===== src/rtl/operand_fetch_pkg.sv =====
// ----------------------------------------------------------------------------
// operand_fetch_pkg
//   Shared widths, instruction field positions and FSM state encodings for the
//   operand-fetch stage. The project-wide macros (`WIDTH, `REG_ADDR_LEN,
//   `NUM_REGS, field positions, state codes) are defined here once, behind an
//   include guard. They are mirrored as package localparams so that importing
//   files only depend on the package.
//   Ports: none (package).
// ----------------------------------------------------------------------------
`ifndef OPERAND_FETCH_PARAMS_DEFINED
`define OPERAND_FETCH_PARAMS_DEFINED
`define WIDTH          32
`define REG_ADDR_LEN   5
`define NUM_REGS       32
`define OPCODE_HI      31
`define OPCODE_LO      26
`define RC_HI          25
`define RC_LO          21
`define RA_HI          20
`define RA_LO          16
`define RB_HI          15
`define RB_LO          11
`define IMM_HI         15
`define IMM_LO         0
`define ST_IDLE        2'd0
`define ST_CHECK       2'd1
`define ST_READ        2'd2
`define ST_VALID       2'd3
`endif

package operand_fetch_pkg;

    localparam int WIDTH        = `WIDTH;
    localparam int REG_ADDR_LEN = `REG_ADDR_LEN;
    localparam int NUM_REGS     = `NUM_REGS;
    localparam int OPCODE_W     = `OPCODE_HI - `OPCODE_LO + 1;
    localparam int IMM_W        = `IMM_HI - `IMM_LO + 1;

    localparam logic [1:0] ST_IDLE  = `ST_IDLE;
    localparam logic [1:0] ST_CHECK = `ST_CHECK;
    localparam logic [1:0] ST_READ  = `ST_READ;
    localparam logic [1:0] ST_VALID = `ST_VALID;

    function automatic logic [OPCODE_W-1:0] f_opcode(input logic [WIDTH-1:0] instr);
        return instr[`OPCODE_HI:`OPCODE_LO];
    endfunction

    function automatic logic [REG_ADDR_LEN-1:0] f_rc(input logic [WIDTH-1:0] instr);
        return instr[`RC_HI:`RC_LO];
    endfunction

    function automatic logic [REG_ADDR_LEN-1:0] f_ra(input logic [WIDTH-1:0] instr);
        return instr[`RA_HI:`RA_LO];
    endfunction

    function automatic logic [REG_ADDR_LEN-1:0] f_rb(input logic [WIDTH-1:0] instr);
        return instr[`RB_HI:`RB_LO];
    endfunction

    function automatic logic [IMM_W-1:0] f_imm(input logic [WIDTH-1:0] instr);
        return instr[`IMM_HI:`IMM_LO];
    endfunction

endpackage


===== src/rtl/operand_fetch_scoreboard.sv =====
// ----------------------------------------------------------------------------
// scoreboard
//   One busy bit per architectural register. A bit is set when an instruction
//   that writes that register leaves operand fetch, and cleared when the
//   register file is written back. Register 0 is never busy.
//   Ports:
//     i_clk, i_rst_n        clock, asynchronous active-low reset
//     i_set_en, i_set_idx   mark a register busy at the next rising edge
//     i_clr_en, i_clr_idx   mark a register free at the next rising edge
//     i_query_a/b           registers to look up
//     o_busy_a/b            busy state of the queried registers
//     o_busy                full busy vector (observation)
// ----------------------------------------------------------------------------
module scoreboard
    import operand_fetch_pkg::*;
(
    input  logic                    i_clk,
    input  logic                    i_rst_n,
    input  logic                    i_set_en,
    input  logic [REG_ADDR_LEN-1:0] i_set_idx,
    input  logic                    i_clr_en,
    input  logic [REG_ADDR_LEN-1:0] i_clr_idx,
    input  logic [REG_ADDR_LEN-1:0] i_query_a,
    input  logic [REG_ADDR_LEN-1:0] i_query_b,
    output logic                    o_busy_a,
    output logic                    o_busy_b,
    output logic [NUM_REGS-1:0]     o_busy
);

    logic [NUM_REGS-1:0] r_busy;
    logic [NUM_REGS-1:0] w_busy_nxt;

    // Clear is applied first so a set of the same bit in the same cycle wins.
    always_comb begin
        w_busy_nxt = r_busy;
        if (i_clr_en) begin
            w_busy_nxt[i_clr_idx] = 1'b0;
        end
        if (i_set_en) begin
            w_busy_nxt[i_set_idx] = 1'b1;
        end
        w_busy_nxt[0] = 1'b0;
    end

    always_ff @(posedge i_clk or negedge i_rst_n) begin
        if (!i_rst_n) begin
            r_busy <= '0;
        end else begin
            r_busy <= w_busy_nxt;
        end
    end

    assign o_busy_a = r_busy[i_query_a];
    assign o_busy_b = r_busy[i_query_b];
    assign o_busy   = r_busy;

endmodule


===== src/rtl/operand_fetch.sv =====
// ----------------------------------------------------------------------------
// operand_fetch
//   Accepts one instruction, waits until its source registers are not busy,
//   reads them from an external register file and presents an operand bundle
//   to execute. The register file samples rf_ra/rf_rb on the falling edge of
//   the READ cycle, so its data is captured at the rising edge leaving READ.
//   Ports:
//     clk, rst_n                 clock, asynchronous active-low reset
//     in_valid/in_ready/in_instr upstream instruction handshake
//     rf_ra, rf_rb, rf_r_en      register-file read request
//     rf_dataA, rf_dataB         register-file read data
//     wb_en, wb_rc               writeback notification (clears busy bit)
//     out_valid/out_ready        downstream bundle handshake
//     out_opcode, out_rc, out_a, out_b, out_imm   operand bundle
//     o_dbg_state                current FSM state
//     o_dbg_busy                 scoreboard busy vector
//
//   Handshakes: a transfer happens on a rising edge where valid and ready are
//   both 1. While out_valid is 1 the bundle is held stable until out_ready.
//   in_ready may depend combinationally on out_ready so a new instruction can
//   be accepted in the same cycle the previous bundle is taken.
// ----------------------------------------------------------------------------
module operand_fetch
    import operand_fetch_pkg::*;
(
    input  logic                    clk,
    input  logic                    rst_n,
    input  logic                    in_valid,
    output logic                    in_ready,
    input  logic [WIDTH-1:0]        in_instr,
    output logic [REG_ADDR_LEN-1:0] rf_ra,
    output logic [REG_ADDR_LEN-1:0] rf_rb,
    output logic                    rf_r_en,
    input  logic [WIDTH-1:0]        rf_dataA,
    input  logic [WIDTH-1:0]        rf_dataB,
    input  logic                    wb_en,
    input  logic [REG_ADDR_LEN-1:0] wb_rc,
    output logic                    out_valid,
    input  logic                    out_ready,
    output logic [OPCODE_W-1:0]     out_opcode,
    output logic [REG_ADDR_LEN-1:0] out_rc,
    output logic [WIDTH-1:0]        out_a,
    output logic [WIDTH-1:0]        out_b,
    output logic [IMM_W-1:0]        out_imm,
    output logic [1:0]              o_dbg_state,
    output logic [NUM_REGS-1:0]     o_dbg_busy
);

    logic [1:0]              r_state;
    logic [1:0]              w_state_nxt;
    logic [WIDTH-1:0]        r_instr;
    logic [OPCODE_W-1:0]     r_out_opcode;
    logic [REG_ADDR_LEN-1:0] r_out_rc;
    logic [WIDTH-1:0]        r_out_a;
    logic [WIDTH-1:0]        r_out_b;
    logic [IMM_W-1:0]        r_out_imm;

    logic                    w_in_ready;
    logic                    w_accept;
    logic                    w_out_fire;
    logic                    w_busy_a;
    logic                    w_busy_b;
    logic                    w_set_en;
    logic [REG_ADDR_LEN-1:0] w_ra;
    logic [REG_ADDR_LEN-1:0] w_rb;
    logic                    w_addr_phase;

    assign w_ra       = f_ra(r_instr);
    assign w_rb       = f_rb(r_instr);
    assign w_out_fire = (r_state == ST_VALID) && out_ready;
    assign w_in_ready = (r_state == ST_IDLE) || w_out_fire;
    assign w_accept   = in_valid && w_in_ready;
    // Destination becomes busy once the bundle is handed to execute.
    assign w_set_en   = w_out_fire && (r_out_rc != '0);

    scoreboard u_scoreboard (
        .i_clk     (clk),
        .i_rst_n   (rst_n),
        .i_set_en  (w_set_en),
        .i_set_idx (r_out_rc),
        .i_clr_en  (wb_en),
        .i_clr_idx (wb_rc),
        .i_query_a (w_ra),
        .i_query_b (w_rb),
        .o_busy_a  (w_busy_a),
        .o_busy_b  (w_busy_b),
        .o_busy    (o_dbg_busy)
    );

    always_comb begin
        w_state_nxt = r_state;
        case (r_state)
            ST_IDLE: begin
                if (w_accept) begin
                    w_state_nxt = ST_CHECK;
                end
            end
            ST_CHECK: begin
                // Register 0 is never busy, so ra/rb = 0 cannot stall here.
                if (!(w_busy_a || w_busy_b)) begin
                    w_state_nxt = ST_READ;
                end
            end
            ST_READ: begin
                w_state_nxt = ST_VALID;
            end
            ST_VALID: begin
                if (out_ready) begin
                    w_state_nxt = w_accept ? ST_CHECK : ST_IDLE;
                end
            end
            default: begin
                w_state_nxt = ST_IDLE;
            end
        endcase
    end

    always_ff @(posedge clk or negedge rst_n) begin
        if (!rst_n) begin
            r_state <= ST_IDLE;
            r_instr <= '0;
        end else begin
            r_state <= w_state_nxt;
            if (w_accept) begin
                r_instr <= in_instr;
            end
        end
    end

    // The bundle is captured at the edge that leaves READ, after the register
    // file has driven data for the addresses presented during READ.
    always_ff @(posedge clk or negedge rst_n) begin
        if (!rst_n) begin
            r_out_opcode <= '0;
            r_out_rc     <= '0;
            r_out_a      <= '0;
            r_out_b      <= '0;
            r_out_imm    <= '0;
        end else if (r_state == ST_READ) begin
            r_out_opcode <= f_opcode(r_instr);
            r_out_rc     <= f_rc(r_instr);
            r_out_a      <= rf_dataA;
            r_out_b      <= rf_dataB;
            r_out_imm    <= f_imm(r_instr);
        end
    end

    assign w_addr_phase = (r_state == ST_CHECK) || (r_state == ST_READ);

    assign rf_ra       = w_addr_phase ? w_ra : '0;
    assign rf_rb       = w_addr_phase ? w_rb : '0;
    assign rf_r_en     = (r_state == ST_READ);
    assign in_ready    = w_in_ready;
    assign out_valid   = (r_state == ST_VALID);
    assign out_opcode  = r_out_opcode;
    assign out_rc      = r_out_rc;
    assign out_a       = r_out_a;
    assign out_b       = r_out_b;
    assign out_imm     = r_out_imm;
    assign o_dbg_state = r_state;

endmodule


===== config.mk =====
export PLATFORM = asap7
export DESIGN_NAME = operand_fetch
export DESIGN_NICKNAME = d
export VERILOG_FILES = /design/src/rtl/operand_fetch_pkg.sv /design/src/rtl/operand_fetch_scoreboard.sv /design/src/rtl/operand_fetch.sv
export SDC_FILE = /design/constraint.sdc
export NUM_CORES = 1
export LEC_CHECK = 0
export BUFFER_PORTS_ARGS = -buffer_cell BUFx2_ASAP7_75t_R
export CORE_UTILIZATION = 55
export CORNER = TC
export CTS_BUF_LIST = BUFx8_ASAP7_75t_R
export DETAILED_ROUTE_END_ITERATION = 7
export HOLD_SLACK_MARGIN = 5.0
export PLACE_DENSITY = 0.82
export SETUP_SLACK_MARGIN = 10.0
export SLEW_MARGIN = 10
export SYNTH_ARGS = -nofsm -noshare
export SYNTH_HDL_FRONTEND = slang
export SYNTH_HIERARCHICAL = 1
export SYNTH_MINIMUM_KEEP_SIZE = 0
export SYNTH_SLANG_ARGS = --single-unit

===== constraint.sdc =====
# times in ps, capacitances in fF
create_clock -name clk -period 570 [get_ports clk]
set_input_delay 0 -clock clk [delete_from_list [all_inputs] [get_ports clk]]
set_output_delay 0 -clock clk [all_outputs]
set_load 1 [all_outputs]

# Word-level counts from Yosys, hierarchy flattened
# Cells that the tools add are included.
[totals]
reg_bits = 156
inputBits = 106
output_inout_bits = 138
[classes]
order_cmp = 6
eq_ne = 6
muxes = 17
bitwise_logic = 3
n_reduce_logical = 11
[op_table]
columns = ["cell", "count"]
rows = [
  ["$mux W32", 2],
  ["$and A32 B32 Y32", 1],
  ["$not A32 Y32", 1],
  ["$or A32 B32 Y32", 1],
  ["$lt A5 B6 Y1 const B", 4],
  ["$bmux W1 S5", 2],
  ["$demux W1 S5", 2],
  ["$ge A5 B1 Y1 const B", 2],
  ["$mux W5", 2],
  ["$pmux W2 S4", 1],
  ["$mux W2", 3],
  ["$logic_and A1 B1 Y1", 5],
  ["$mux W1", 5],
  ["$reduce_bool A5 Y1", 1],
  ["$eq A2 B2 Y1 const B", 2],
  ["$ne A2 B2 Y1 const B", 2],
  ["$logic_or A1 B1 Y1", 3],
  ["$reduce_and A3 Y1", 1],
  ["$eq A2 B1 Y1 const B", 1],
  ["$logic_not A2 Y1", 1],
  ["$ne A2 B1 Y1 const B", 1],
]

# Depth between registers and ports, before layout
# Gate-level depths: netlist (run 1).
[logic_depth]
ltp_word = 9
ltp_mapped = 10
ltp_nobuf = 9

# Cells and area by module
# The synthesis (run 1) kept the hierarchy.
[by_module_without_submodules]
columns = ["mod", "n_inst", "cells_each", "area_per_inst_um2"]
rows = [
  ["operand_fetch", 1, 569, 83.762],
  ["scoreboard", 1, 281, 33.971],
]

# Worst setup path after synthesis (run 1)
# OpenSTA, ideal clock, no wires.
[synth_path]
kind = "reg-to-reg"
startpoint = "reg r_instr[12]"
endpoint = "reg r_state[0] (netlist: o_dbg_state[0])"
setup_ps = 8.5
t_arrival_ps = 327.8
t_required_ps = 561.5
slack_ps = 233.6
stages_incl_launch_ff = 11
period_less_slack_ps = 336.4
cell_sequence = "DFFASRHQNx1 -> INVx1 -> BUFx8 -> NOR2x1 -> AO21x1 -> AO222x2 -> OR4x1 -> AND4x2 -> OR3x1 -> OA21x2 -> OA22x2"
[synth_via]
elab_chain_cells = 5
[synth_lines]
columns = ["element", "line_no", "text"]
rows = [
  ["from (decl)", "operand_fetch.sv:51", "logic [WIDTH-1:0] r_instr;"],
  ["from (signal assigned)", "operand_fetch.sv:125", "r_instr <= in_instr;"],
  ["$bmux W1 S5", "operand_fetch_scoreboard.sv:54", "assign o_busy_b = r_busy[i_query_b];"],
  ["$mux W1 (not written as such)", "operand_fetch_scoreboard.sv:54", ""],
  ["via w_busy_b", "operand_fetch.sv:62", "logic w_busy_b;"],
  ["$logic_or A1 B1 Y1", "operand_fetch.sv:100", "if (!(w_busy_a || w_busy_b)) begin"],
  ["$ne A2 B2 Y1 (no line)", "--", ""],
  ["$reduce_and A3 Y1 (no line)", "--", ""],
  ["to (signal assigned)", "operand_fetch.sv:123", "r_state <= w_state_nxt;"],
  ["to (decl)", "operand_fetch.sv:49", "logic [1:0] r_state;"],
]
# The timed path passes the listed nets, and every way through them passes these cells. The select of a mux whose other input is x is not followed.
# A chain may end at the register's enable or synchronous reset.

# Final worst setup path (run 1)
[layout_path]
startpoint = "reg r_state[0] (netlist: o_dbg_state[0])"
endpoint = "out rf_r_en"
[layout_via]
elab_chain_cells = 1
[layout_lines]
columns = ["element", "line_no", "text"]
rows = [
  ["$eq A2 B2 Y1", "operand_fetch.sv:152", "assign rf_r_en = (r_state == ST_READ);"],
  ["to (decl)", "operand_fetch.sv:33", "output logic rf_r_en,"],
]
# No other way between the ends.

==> results of run 1 <==
## state kept, by name, indices dropped and copies added (netlist names)
register / count
r_instr: 32
out_a: 32
out_imm: 16
o_dbg_state: 2
out_rc: 5
out_b: 32
u_scoreboard/o_busy: 31
out_opcode: 6
## where the power goes
group / switching [W] / internal [W]
sequential: 0.0000901 / 0.000563
clock: 0.000131 / 0.000118
combinational: 0.000529 / 0.000526
## per-layer routing
layer	wire length [um]	vias to the layer above	track usage, %
M1	-	3980	-
M2	1017	5765	31.70
M3	1857	1300	29.71
M4	585	176	4.221
M5	155	2	3.976
M6	0	0	0
M7	0	-	0
## path summary, 6_finish.rpt
path                                         startpoint  depth (start not counted)                 endpoint
max in group asynchronous                         rst_n                          8                out_rc[4]
worst max-delay path                     o_dbg_state[0]                          5                  rf_r_en
worst min register to register  u_scoreboard/o_busy[10]                          2  u_scoreboard/o_busy[10]
min in group asynchronous                         rst_n                          6                out_b[15]
worst max register to register              r_instr[12]                          9           o_dbg_state[1]
worst min-delay path                       in_instr[27]                          5              r_instr[27]
## worst max-delay path: cells and delay by family (launching register included)
kind / cells / cell delay, ps
buffers and inverters: 4 / 185
flip-flops: 1 / 76
AND/OR/NAND/NOR: 1 / 119
## metrics by stage
step / util (%) / instances
final: 79.90 / 1628
after global placement: 67.01 / 1296
after detailed placement: 67.01 / 1296
after floorplan: - / 1004
after CTS: 78.51 / 1595
after global routing: 79.90 / 1628
## cell type report
class / count / area, sq um / share of cell area (%)
clock inverters: 14 / 1.385 / 0.8309
flip-flops and latches: 156 / 59.14 / 35.47
clock buffers: 18 / 3.149 / 1.889
inverters: 179 / 7.859 / 4.714
tie cells: 157 / 6.867 / 4.119
repair buffers: 549 / 40.77 / 24.45
multi-input cells: 449 / 44.45 / 26.67
well taps: 106 / 3.091 / 1.854
## cells in the mapped netlist (8+ instances only)
cell and n:
INVx1 178, DFFASRHQNx1 156, AO21x1 138, AND3x1 83, OA21x2 64, BUFx2 34, AO221x1 32, NOR2x1 27
OAI21x1 23, NAND2x1 19, BUFx3 18, OA211x2 15, OR3x1 11, AOI21x1 8
## cell families (layout without fill, tap and decap cells)
family	after synthesis	after routing	synth area share [%]
flops	156	156	50.23
xor+xnor	1	1	0.1362
simple gates	160	160	12.24
compound gates	288	288	25.39
other cells	3	157	0.1115
buf+inv	242	760	11.90
==> metrics, run 1 <==
status completed; placed cell area 139.8 sq um; ANT nets after route 0; Layout area overhead 41.60%; clock buffer depth 2; # hold bufs at CTS 267; unrepaired setup endpoints after global routing no; cell taking the most area after synthesis DFFASRHQNx1; Num Clock Sinks 156; Detailed Routing Iterations Pass 1 4; vias in the first global route 9910; highest clock rate 2207 MHz; Fillers 929; dominant synthesized flop cell DFFASRHQNx1; initial DRC count 312; maximum VDD drop 4615 uV; Clock Pin Slew Worst Setup and Hold Paths 19 ps; CP max FO 95; H-tree levels 4; Crit-path slowest cell NAND2x1; async set-reset flop share out of synthesis 100.0%; setup TNS 0 ps; Slew Limit Headroom 21.87%; vias per inst 6.894; period utilization 79.49%; worst hold path type in -> reg; CTS tree done; delay of the slowest cell on the worst path 119 ps; Synth Register Bits 156; Crit path top cell by count BUFx3; critical path arrival 453 ps; # nets final 1615; Hold Vio Cnt, Final 0; Root Buffer BUFx8; crit path kind reg -> out; Worst-Skew Late Latency 64 ps; Wirelength per Cell 2.221 um; Max-cap violations 0; Critical Path, Cell by Cell BUFx3 > NAND2x1 > BUFx3 > INVx1 > BUFx2; chip width 16.63 um; CP Data Required Time 570 ps; IO Pins 244; Cells after Synth 850; PostCTS Resize Cnt 0; PD cells 11740 nW/um^2; Leak 116.0 nW; Placeable Area 208.6 sq um; number of unique standard cell types used by synthesis 32; clock skew 5.156 ps; num rows 53; Power, Total 0.001958 W; Total GRT Usage 14.21%; final worst slack 116.9 ps; top cell type's share of synthesized area 50.23%; Die Height 16.63 um; # DRC 0; largest net degree at the start of global routing 100; Synth Warn # 33; CP Capture Type primary output; most common cell after layout, fill and taps aside BUFx2; Buffers on Ports 242; ratio of cells with drive above 1 in the final layout 44.42%; setup repair bufs after CTS 0; register area share after synthesis 50.23%; grt ovf 0; CTS Buf Count 17; mapped cell area 117.7 sq um; routed wire length 3.616 mm; first-pass GRT wire length 5.067 mm; Area contributors post-synth DFFASRHQNx1 50%, AO21x1 10%, INVx1 6.6%; Avg Cell Area, Syn 0.1385 sq um; Final Max Tran Viols 0; hold slack 7.987 ps; Place WS 140.6 ps; commonest cells after routing, fill and taps aside 539 x BUFx2, 180 x INVx1, 156 x DFFASRHQNx1, 156 x TIEHIx1, 138 x AO21x1; via count 11220; Starting Density 56.43%; final instance area 166.7 sq um; CP Launch Type flip-flop; Post-DP HPWL 2.024 mm; GP Congestion 0.5854; final setup fails 0; worst reg2reg setup slack 132 ps; diode count 0; Die ar. 276.6 sq um; post-route minimum period 453.1 ps; Worst-Margin Slew 250.0 ps
Note: power is estimated with default switching activity, not from simulation.
==> run 2, diff against run 1 <==
--- a/config.mk
+++ b/config.mk
@@ -6,12 +6,12 @@
 export NUM_CORES = 1
 export LEC_CHECK = 0
 export BUFFER_PORTS_ARGS = -buffer_cell BUFx2_ASAP7_75t_R
-export CORE_UTILIZATION = 55
+export CORE_UTILIZATION = 50
 export CORNER = TC
 export CTS_BUF_LIST = BUFx8_ASAP7_75t_R
 export DETAILED_ROUTE_END_ITERATION = 7
 export HOLD_SLACK_MARGIN = 5.0
-export PLACE_DENSITY = 0.82
+export PLACE_DENSITY = 0.79
 export SETUP_SLACK_MARGIN = 10.0
 export SLEW_MARGIN = 10
 export SYNTH_ARGS = -nofsm -noshare
==> constraint.sdc (replaced) <==
# times in ps, capacitances in fF
create_clock -name clk -period 410 [get_ports clk]
set_input_delay 0 -clock clk [delete_from_list [all_inputs] [get_ports clk]]
set_output_delay 0 -clock clk [all_outputs]
set_load 1 [all_outputs]
==> run 2 against run 1 <==
Net effect: sequential power is 38% higher; first-iteration DRC count grew 11%; die area rose by 8.8%; global-route usage decreased by 0.73 points; hold slack worse by 1.4 ps; clock power grew 41%; clock-buffer cell count shrank 1; final cell count up 0.68%.
==> metrics, run 2 (same netlist as run 1, synthesis figures left out) <==
PostCTS Resize Cnt 0 (unchanged); Hold Crit Depth 5 (unchanged); critical path arrival 408 ps (-45 ps); clock buffer depth 2 (unchanged); Critical Path, Cell by Cell INVx1 > BUFx3 > NOR2x1 > AO21x1 > AO222x2 > OR4x1 > AND4x2 > OR3x1 > AOI22x1 > BUFx2; Crit-path slowest cell DFFASRHQNx1; Fillers 1116 (+20%); Worst-Margin Slew 264.6 ps (+14.61 ps); wl on M2 1.055 mm (+3.7%); r2r startpoint r_instr[12]; status completed; r2r endpoint o_dbg_state[1]; Internal Power 0.001680 W (+39%); period utilization 88.21%; first-pass GRT wire length 5.189 mm (+2.4%); worst hold path type in -> reg; Num Clock Sinks 156 (unchanged); PD cells 16250 nW/um^2 (+38%); H-tree levels 4 (unchanged); vias in the first global route 9975 (+0.66%); CP Capture Type flip-flop; placed cell area 140.6 sq um (+0.58%); Wirelength per Cell 2.093 um (-5.8%); setup repair bufs after CTS 0 (unchanged); NetSw 0.001037 W (+38%); Die ar. 300.8 sq um (+8.8%); delay of the slowest cell on the worst path 64 ps (-54 ps); Detailed Routing Iterations Pass 1 5 (+1); unrepaired setup endpoints after global routing no; WL M4 519 um (-11%); vias per inst 6.752 (-2.1%); Final Max Tran Viols 0 (unchanged); critical path's top delay family simple AND/OR/NAND/NOR gates; Clock Pin Slew Worst Setup and Hold Paths 20 ps (about the same); FF-to-FF path depth 10 (+1); commonest cells after routing, fill and taps aside 540 x BUFx2, 178 x INVx1, 156 x DFFASRHQNx1, 156 x TIEHIx1, 138 x AO21x1; final setup fails 0 (unchanged); Combinational Power Share 53.9% (about the same); clock power share 12.9% (+0.2 points); largest net degree at the start of global routing 80 (-20%); Buffers on Ports 242 (unchanged); final instance area 167.2 sq um (+0.31%); Max-cap violations 0 (unchanged); Sw Ratio 38.17% (-0.14 points); Leak 116.2 nW (+0.18%); Total GRT Usage 13.48% (-0.73 points); initial DRC count 347 (+11%); WP buf/inv 3 (-1); worst reg2reg setup slack 48 ps (-84 ps); # hold bufs at CTS 270 (+1.1%); Post-DP HPWL 2.066 mm (+2.1%); clock skew 4.609 ps (-0.5472 ps); maximum VDD drop 4685 uV (+1.5%); num rows 56 (+5.7%); # nets final 1620 (+0.31%); M3 wire len 1.732 mm (-6.7%); CP max FO 20 (-79%); IO Pins 244 (unchanged); most common cell after layout, fill and taps aside BUFx2; CP Data Required Time 456 ps (-114 ps); chip width 17.34 um (+4.3%); # DRC 0 (unchanged); crit path kind reg -> reg; Seq pwr share 33.2% (about the same); diode count 0 (unchanged); Hold Path End r_instr[28]; post-route minimum period 361.7 ps; setup TNS 0 ps (unchanged); GP Congestion 0.6170 (+5.4%); Layout area overhead 42.04%; Worst-Skew Late Latency 64 ps (about the same); ratio of cells with drive above 1 in the final layout 44.73% (+0.31 points); highest clock rate 2765 MHz; Die Height 17.34 um (+4.3%); Starting Density 50.95% (-5.5 points); Worst Hold Launch in_instr[28]; Root Buffer BUFx8; via count 11070 (-1.4%); Placeable Area 231.1 sq um (+11%); grt ovf 0 (unchanged); Slew Limit Headroom 17.30% (-4.6 points); CTS tree done; routed wire length 3.430 mm (-5.1%); Hold Vio Cnt, Final 0 (unchanged); CTS Buf Count 17 (unchanged); CP Launch Type flip-flop; ANT nets after route 0 (unchanged)
-- run 2: changes by cell type in the layout (fill, tap and decap cells not counted), moves of 2 or more --
cell,delta
INVx2,+2
BUFx6f,+2
BUFx16f,-2
BUFx3,+4
INVx3,-2
INVx1,-2
-- run 2: tightest hold or removal path, cell delays in order --
cell and delay [ps]:
BUFx2 15, BUFx2 17, BUFx2 17, OA21x2 22, BUFx2 17
-- run 2: how the worst max path moves through the flow --
| stage | start | end | slack, ps | cells after the start |
|---|---|---|---|---|
| 2_1_floorplan | r_instr[12] | o_dbg_state[0] | 74 | 10 |
| 3_3_place_gp | r_instr[12] | o_dbg_state[0] | 61 | 10 |
| 3_5_place_dp | r_instr[12] | o_dbg_state[0] | 57 | 10 |
| 4_1_cts | r_instr[12] | o_dbg_state[1] | 51 | 10 |
| 5_1_grt | r_instr[12] | o_dbg_state[1] | 39 | 10 |
| 6_report | r_instr[12] | o_dbg_state[1] | 48 | 10 |
-- run 2: layer usage --
metal / GRT usage [%] / share of wire, % / up-vias
M3: 28.03 / 50 / 1146
M1: - / - / 3990
M5: 3.423 / 3.5 / 2
M6: 0 / 0 / 2
M2: 30.05 / 31 / 5760
M7: 0.1131 / 0.087 / -
M4: 4.554 / 15 / 167
-- run 2: area by class of cell --
class	count	area [sq um]	share of cell area (%)
clock buffer	17	2.974	1.779
clock inverter	15	1.837	1.099
inverter	179	7.859	4.699
multi-input combinational	449	44.45	26.58
sequential	156	59.14	35.36
tap	112	3.266	1.953
tie	157	6.867	4.106
timing repair buffer	554	40.84	24.42
-- run 2: metrics by stage --
step / setup WS [ps] / power (W) / hold WS (ps) / instances / util [%]
floorplan: 73.64 / 0.001913 / -21.16 / 1004 / -
global placement: 60.64 / 0.002218 / 21.71 / 1308 / 60.86
detailed placement: 57.01 / 0.002231 / 22.00 / 1308 / 60.86
CTS: 51.07 / 0.002685 / -31.62 / 1610 / 71.46
global route: 39.42 / 0.002805 / 5.214 / 1639 / 72.38
finish: 48.35 / 0.002717 / 6.619 / 1639 / 72.38
-- run 2: power groups by stage --
stage	clock, W	sequential [W]	combinational [W]
after floorplan	0	0.000890	0.00102
after global placement	0	0.000907	0.00131
final	0.000350	0.000902	0.00147
after global routing	0.000366	0.000911	0.00153
after detailed placement	0	0.000911	0.00132
after CTS	0.000351	0.000898	0.00143
==> run 3, diff against run 2 <==
--- a/config.mk
+++ b/config.mk
@@ -5,13 +5,14 @@
 export SDC_FILE = /design/constraint.sdc
 export NUM_CORES = 1
 export LEC_CHECK = 0
+export ABC_AREA = 1
 export BUFFER_PORTS_ARGS = -buffer_cell BUFx2_ASAP7_75t_R
 export CORE_UTILIZATION = 50
 export CORNER = TC
 export CTS_BUF_LIST = BUFx8_ASAP7_75t_R
 export DETAILED_ROUTE_END_ITERATION = 7
 export HOLD_SLACK_MARGIN = 5.0
-export PLACE_DENSITY = 0.79
+export PLACE_DENSITY = 0.78
 export SETUP_SLACK_MARGIN = 10.0
 export SLEW_MARGIN = 10
 export SYNTH_ARGS = -nofsm -noshare
==> run 3 against run 2 <==
Net effect: worst setup slack improved by 38 ps; combinational power barely moved; routed wire length rose by 1.0%; non-clock buffer count rose by 28; sequential cell count did not move; sequential power fell by 9.6%; clock skew rose by 0.28 ps; die area rose by 4.1%; synthesized cell count rose by 8.4%; first-iteration DRC count fell by 28%; critical path type unchanged; largest power group unchanged; highest routed layer is now M5.
==> metrics, run 3 <==
status completed; most common cell after layout, fill and taps aside BUFx2; Place WS 86.86 ps (+29.85 ps); crit path kind reg -> reg; WL M4 441 um (-15%); Leak 123.7 nW (+6.5%); H-tree levels 4 (unchanged); CP Capture Type flip-flop; vias in the first global route 10260 (+2.9%); post-synthesis simple-gate area fraction 18.97% (+6.7 points); CP max FO 21 (+5.0%); CTS tree done; Critical Path, Cell by Cell INVx1 > BUFx3 > AND2x2 > NOR2x1 > OAI21x1 > AOI21x1 > OAI21x1 > NAND2x2 > NOR2x1 > NOR2x1 > NOR2x1 > AOI21x1; # nets final 1729 (+6.7%); grt ovf 0 (unchanged); CTS Buf Count 17 (unchanged); Synth Warn # 33 (unchanged); diode count 0 (unchanged); unrepaired setup endpoints after global routing no; post-route minimum period 323.9 ps (-37.73 ps); maximum VDD drop 5657 uV (+21%); wl on M2 1.072 mm (+1.6%); Buffers on Ports 242 (unchanged); Post-DP HPWL 2.111 mm (+2.2%); IO Pins 244 (unchanged); Max-cap violations 0 (unchanged); Worst-Skew Late Latency 65 ps (+2 ps); grt M4 use 4.061% (-0.49 points); worst hold path type in -> reg; WP buf/inv 2 (-1); routed wire length 3.466 mm (+1.0%); cell taking the most area after synthesis DFFASRHQNx1; Crit path top cell by count NOR2x1; vias per inst 6.396 (-5.3%); first-pass GRT wire length 5.304 mm (+2.2%); commonest cells after routing, fill and taps aside 567 x BUFx2, 182 x INVx1, 156 x DFFASRHQNx1, 156 x TIEHIx1, 124 x AO21x1; ANT nets after route 0 (unchanged); Die ar. 313.0 sq um (+4.1%); setup TNS 0 ps (unchanged); largest family of logic cells by synthesized area compound AO/OA/AOI/OAI gates; Final Max Tran Viols 0 (unchanged); PD cells 15090 nW/um^2 (-7.2%); dominant cell by count in the synthesized netlist INVx1; GR Util M3 27.69% (-0.33 points); mapped cell area 123.1 sq um (+4.6%); M3 wire len 1.799 mm (+3.9%); critical path's top delay family simple AND/OR/NAND/NOR gates; GR Util M2 28.00% (-2.1 points); number of unique standard cell types used by synthesis 27 (-16%); ratio of cells with drive above 1 in the final layout 39.43% (-5.3 points); XOR/XNOR share of the synthesized area 0% (-0.14 points); final worst slack 86.08 ps (+37.73 ps); hold slack 5.858 ps (-0.7610 ps); critical path arrival 372 ps (-36 ps); post-synthesis compound-gate area fraction 21.08% (-4.3 points); Slew Limit Headroom 38.37% (+21 points); busiest layer in global routing M2; register area share after synthesis 48.02% (-2.2 points); Die Height 17.69 um (+2.0%); Fillers 1087 (-2.6%); initial DRC count 250 (-28%); Crit-path slowest cell DFFASRHQNx1; CP Data Required Time 458 ps (+2 ps); Hold Vio Cnt, Final 0 (unchanged); leading cell types by count after synthesis 183 x INVx1, 156 x DFFASRHQNx1, 124 x AO21x1; Root Buffer BUFx8; period utilization 79.00% (-9.2 points); Adder-Cell Fraction of Synth Area 0% (unchanged); Area contributors post-synth DFFASRHQNx1 48%, AO21x1 8.8%, OAI21x1 8.1%; Clock Pin Slew Worst Setup and Hold Paths 20 ps (about the same); GP Congestion 0.5784 (-6.3%); Worst-Margin Slew 197.2 ps (-67.42 ps); Avg Cell Area, Syn 0.1337 sq um (-3.5%); chip width 17.69 um (+2.0%); Cells after Synth 921 (+8.4%); final setup fails 0 (unchanged); Layout area overhead 43.58%; Placeable Area 241.0 sq um (+4.3%); Num Clock Sinks 156 (unchanged); clock skew 4.889 ps (+0.2799 ps); CP Launch Type flip-flop; # DRC 0 (unchanged); via count 11190 (+1.1%); Total GRT Usage 13.07% (-0.41 points); top cell type's share of synthesized area 48.02% (-2.2 points); Wirelength per Cell 1.981 um (-5.4%); async set-reset flop share out of synthesis 100.0% (unchanged); largest net degree at the start of global routing 76 (-5.0%); clock buffer depth 2 (unchanged); Detailed Routing Iterations Pass 1 4 (-1); delay of the slowest cell on the worst path 71 ps (+7 ps); Starting Density 51.10% (+0.14 points); Synth Register Bits 156 (unchanged); dominant synthesized flop cell DFFASRHQNx1; highest clock rate 3087 MHz (+12%); num rows 57 (+1.8%)
[run 3: routing by layer]
layer,vias up,share of wire [%]
M3,1033,52
M7,-,0
M1,4115,-
M6,0,0
M2,5879,31
M5,0,4.4
M4,166,13
[run 3: where the power goes]
group / switching, W / internal [W] / total (W)
combinational: 0.000837 / 0.000629 / 0.00147
sequential: 0.000106 / 0.000709 / 0.000815
clock: 0.000216 / 0.000171 / 0.000387
total: 0.00116 / 0.00151 / 0.00267
[run 3: what timing repair did]
item,4_1_cts,5_1_grt
hold buffers,285,42
endpoints found under the hold margin,196,39
setup buffers,0,0
[run 3: path summary, 6_finish.rpt]
kind | startpoint | endpoint | slack (ps) | cells past startpoint
setup / recovery | r_instr[11] | o_dbg_state[0] | 86 | 12
hold / removal | rf_dataB[11] | out_b[11] | 6 | 5
setup reg to reg | r_instr[11] | o_dbg_state[0] | 86 | 12
hold reg to reg | u_scoreboard/o_busy[20] | u_scoreboard/o_busy[20] | 68 | 2
max in group asynchronous | rst_n | out_imm[6] | 329 | 5
min in group asynchronous | rst_n | u_scoreboard/o_busy[21] | 6 | 5
[run 3: kinds of logic (layout without fill, tap and decap cells)]
logic type      Yosys count  in the layout
other cells               3            157
flops                   156            156
simple gates            260            260
compound gates          254            254
buf+inv                 248            809
[run 3: area by class of cell]
type	instances	area [sq um]	share of cell area, %
clock buffer	17	2.974	1.682
clock inverter	15	3.281	1.855
inverter	195	8.996	5.088
multi-input combinational	514	49.31	27.89
sequential	156	59.14	33.45
tap	114	3.324	1.880
tie	157	6.867	3.884
timing repair buffer	582	42.92	24.28
[run 3: worst reg2reg max path: cells and delay by family (launching register included)]
family                 cells  stage delay [ps]
AO/OA/AOI/OAI              4               54
buffers and inverters      2               66
flip-flops                 1               71
AND/OR/NAND/NOR            6              117
[run 3: metrics by stage]
stage	std cells	power (W)	util (%)	cell area, sq um
2_1_floorplan	1075	0.001854	-	129.9
3_3_place_gp	1391	0.002101	60.83	146.6
3_5_place_dp	1391	0.002113	60.83	146.6
4_1_cts	1708	0.002625	72.09	173.8
5_1_grt	1750	0.002756	73.36	176.8
6_report	1750	0.002668	73.36	176.8
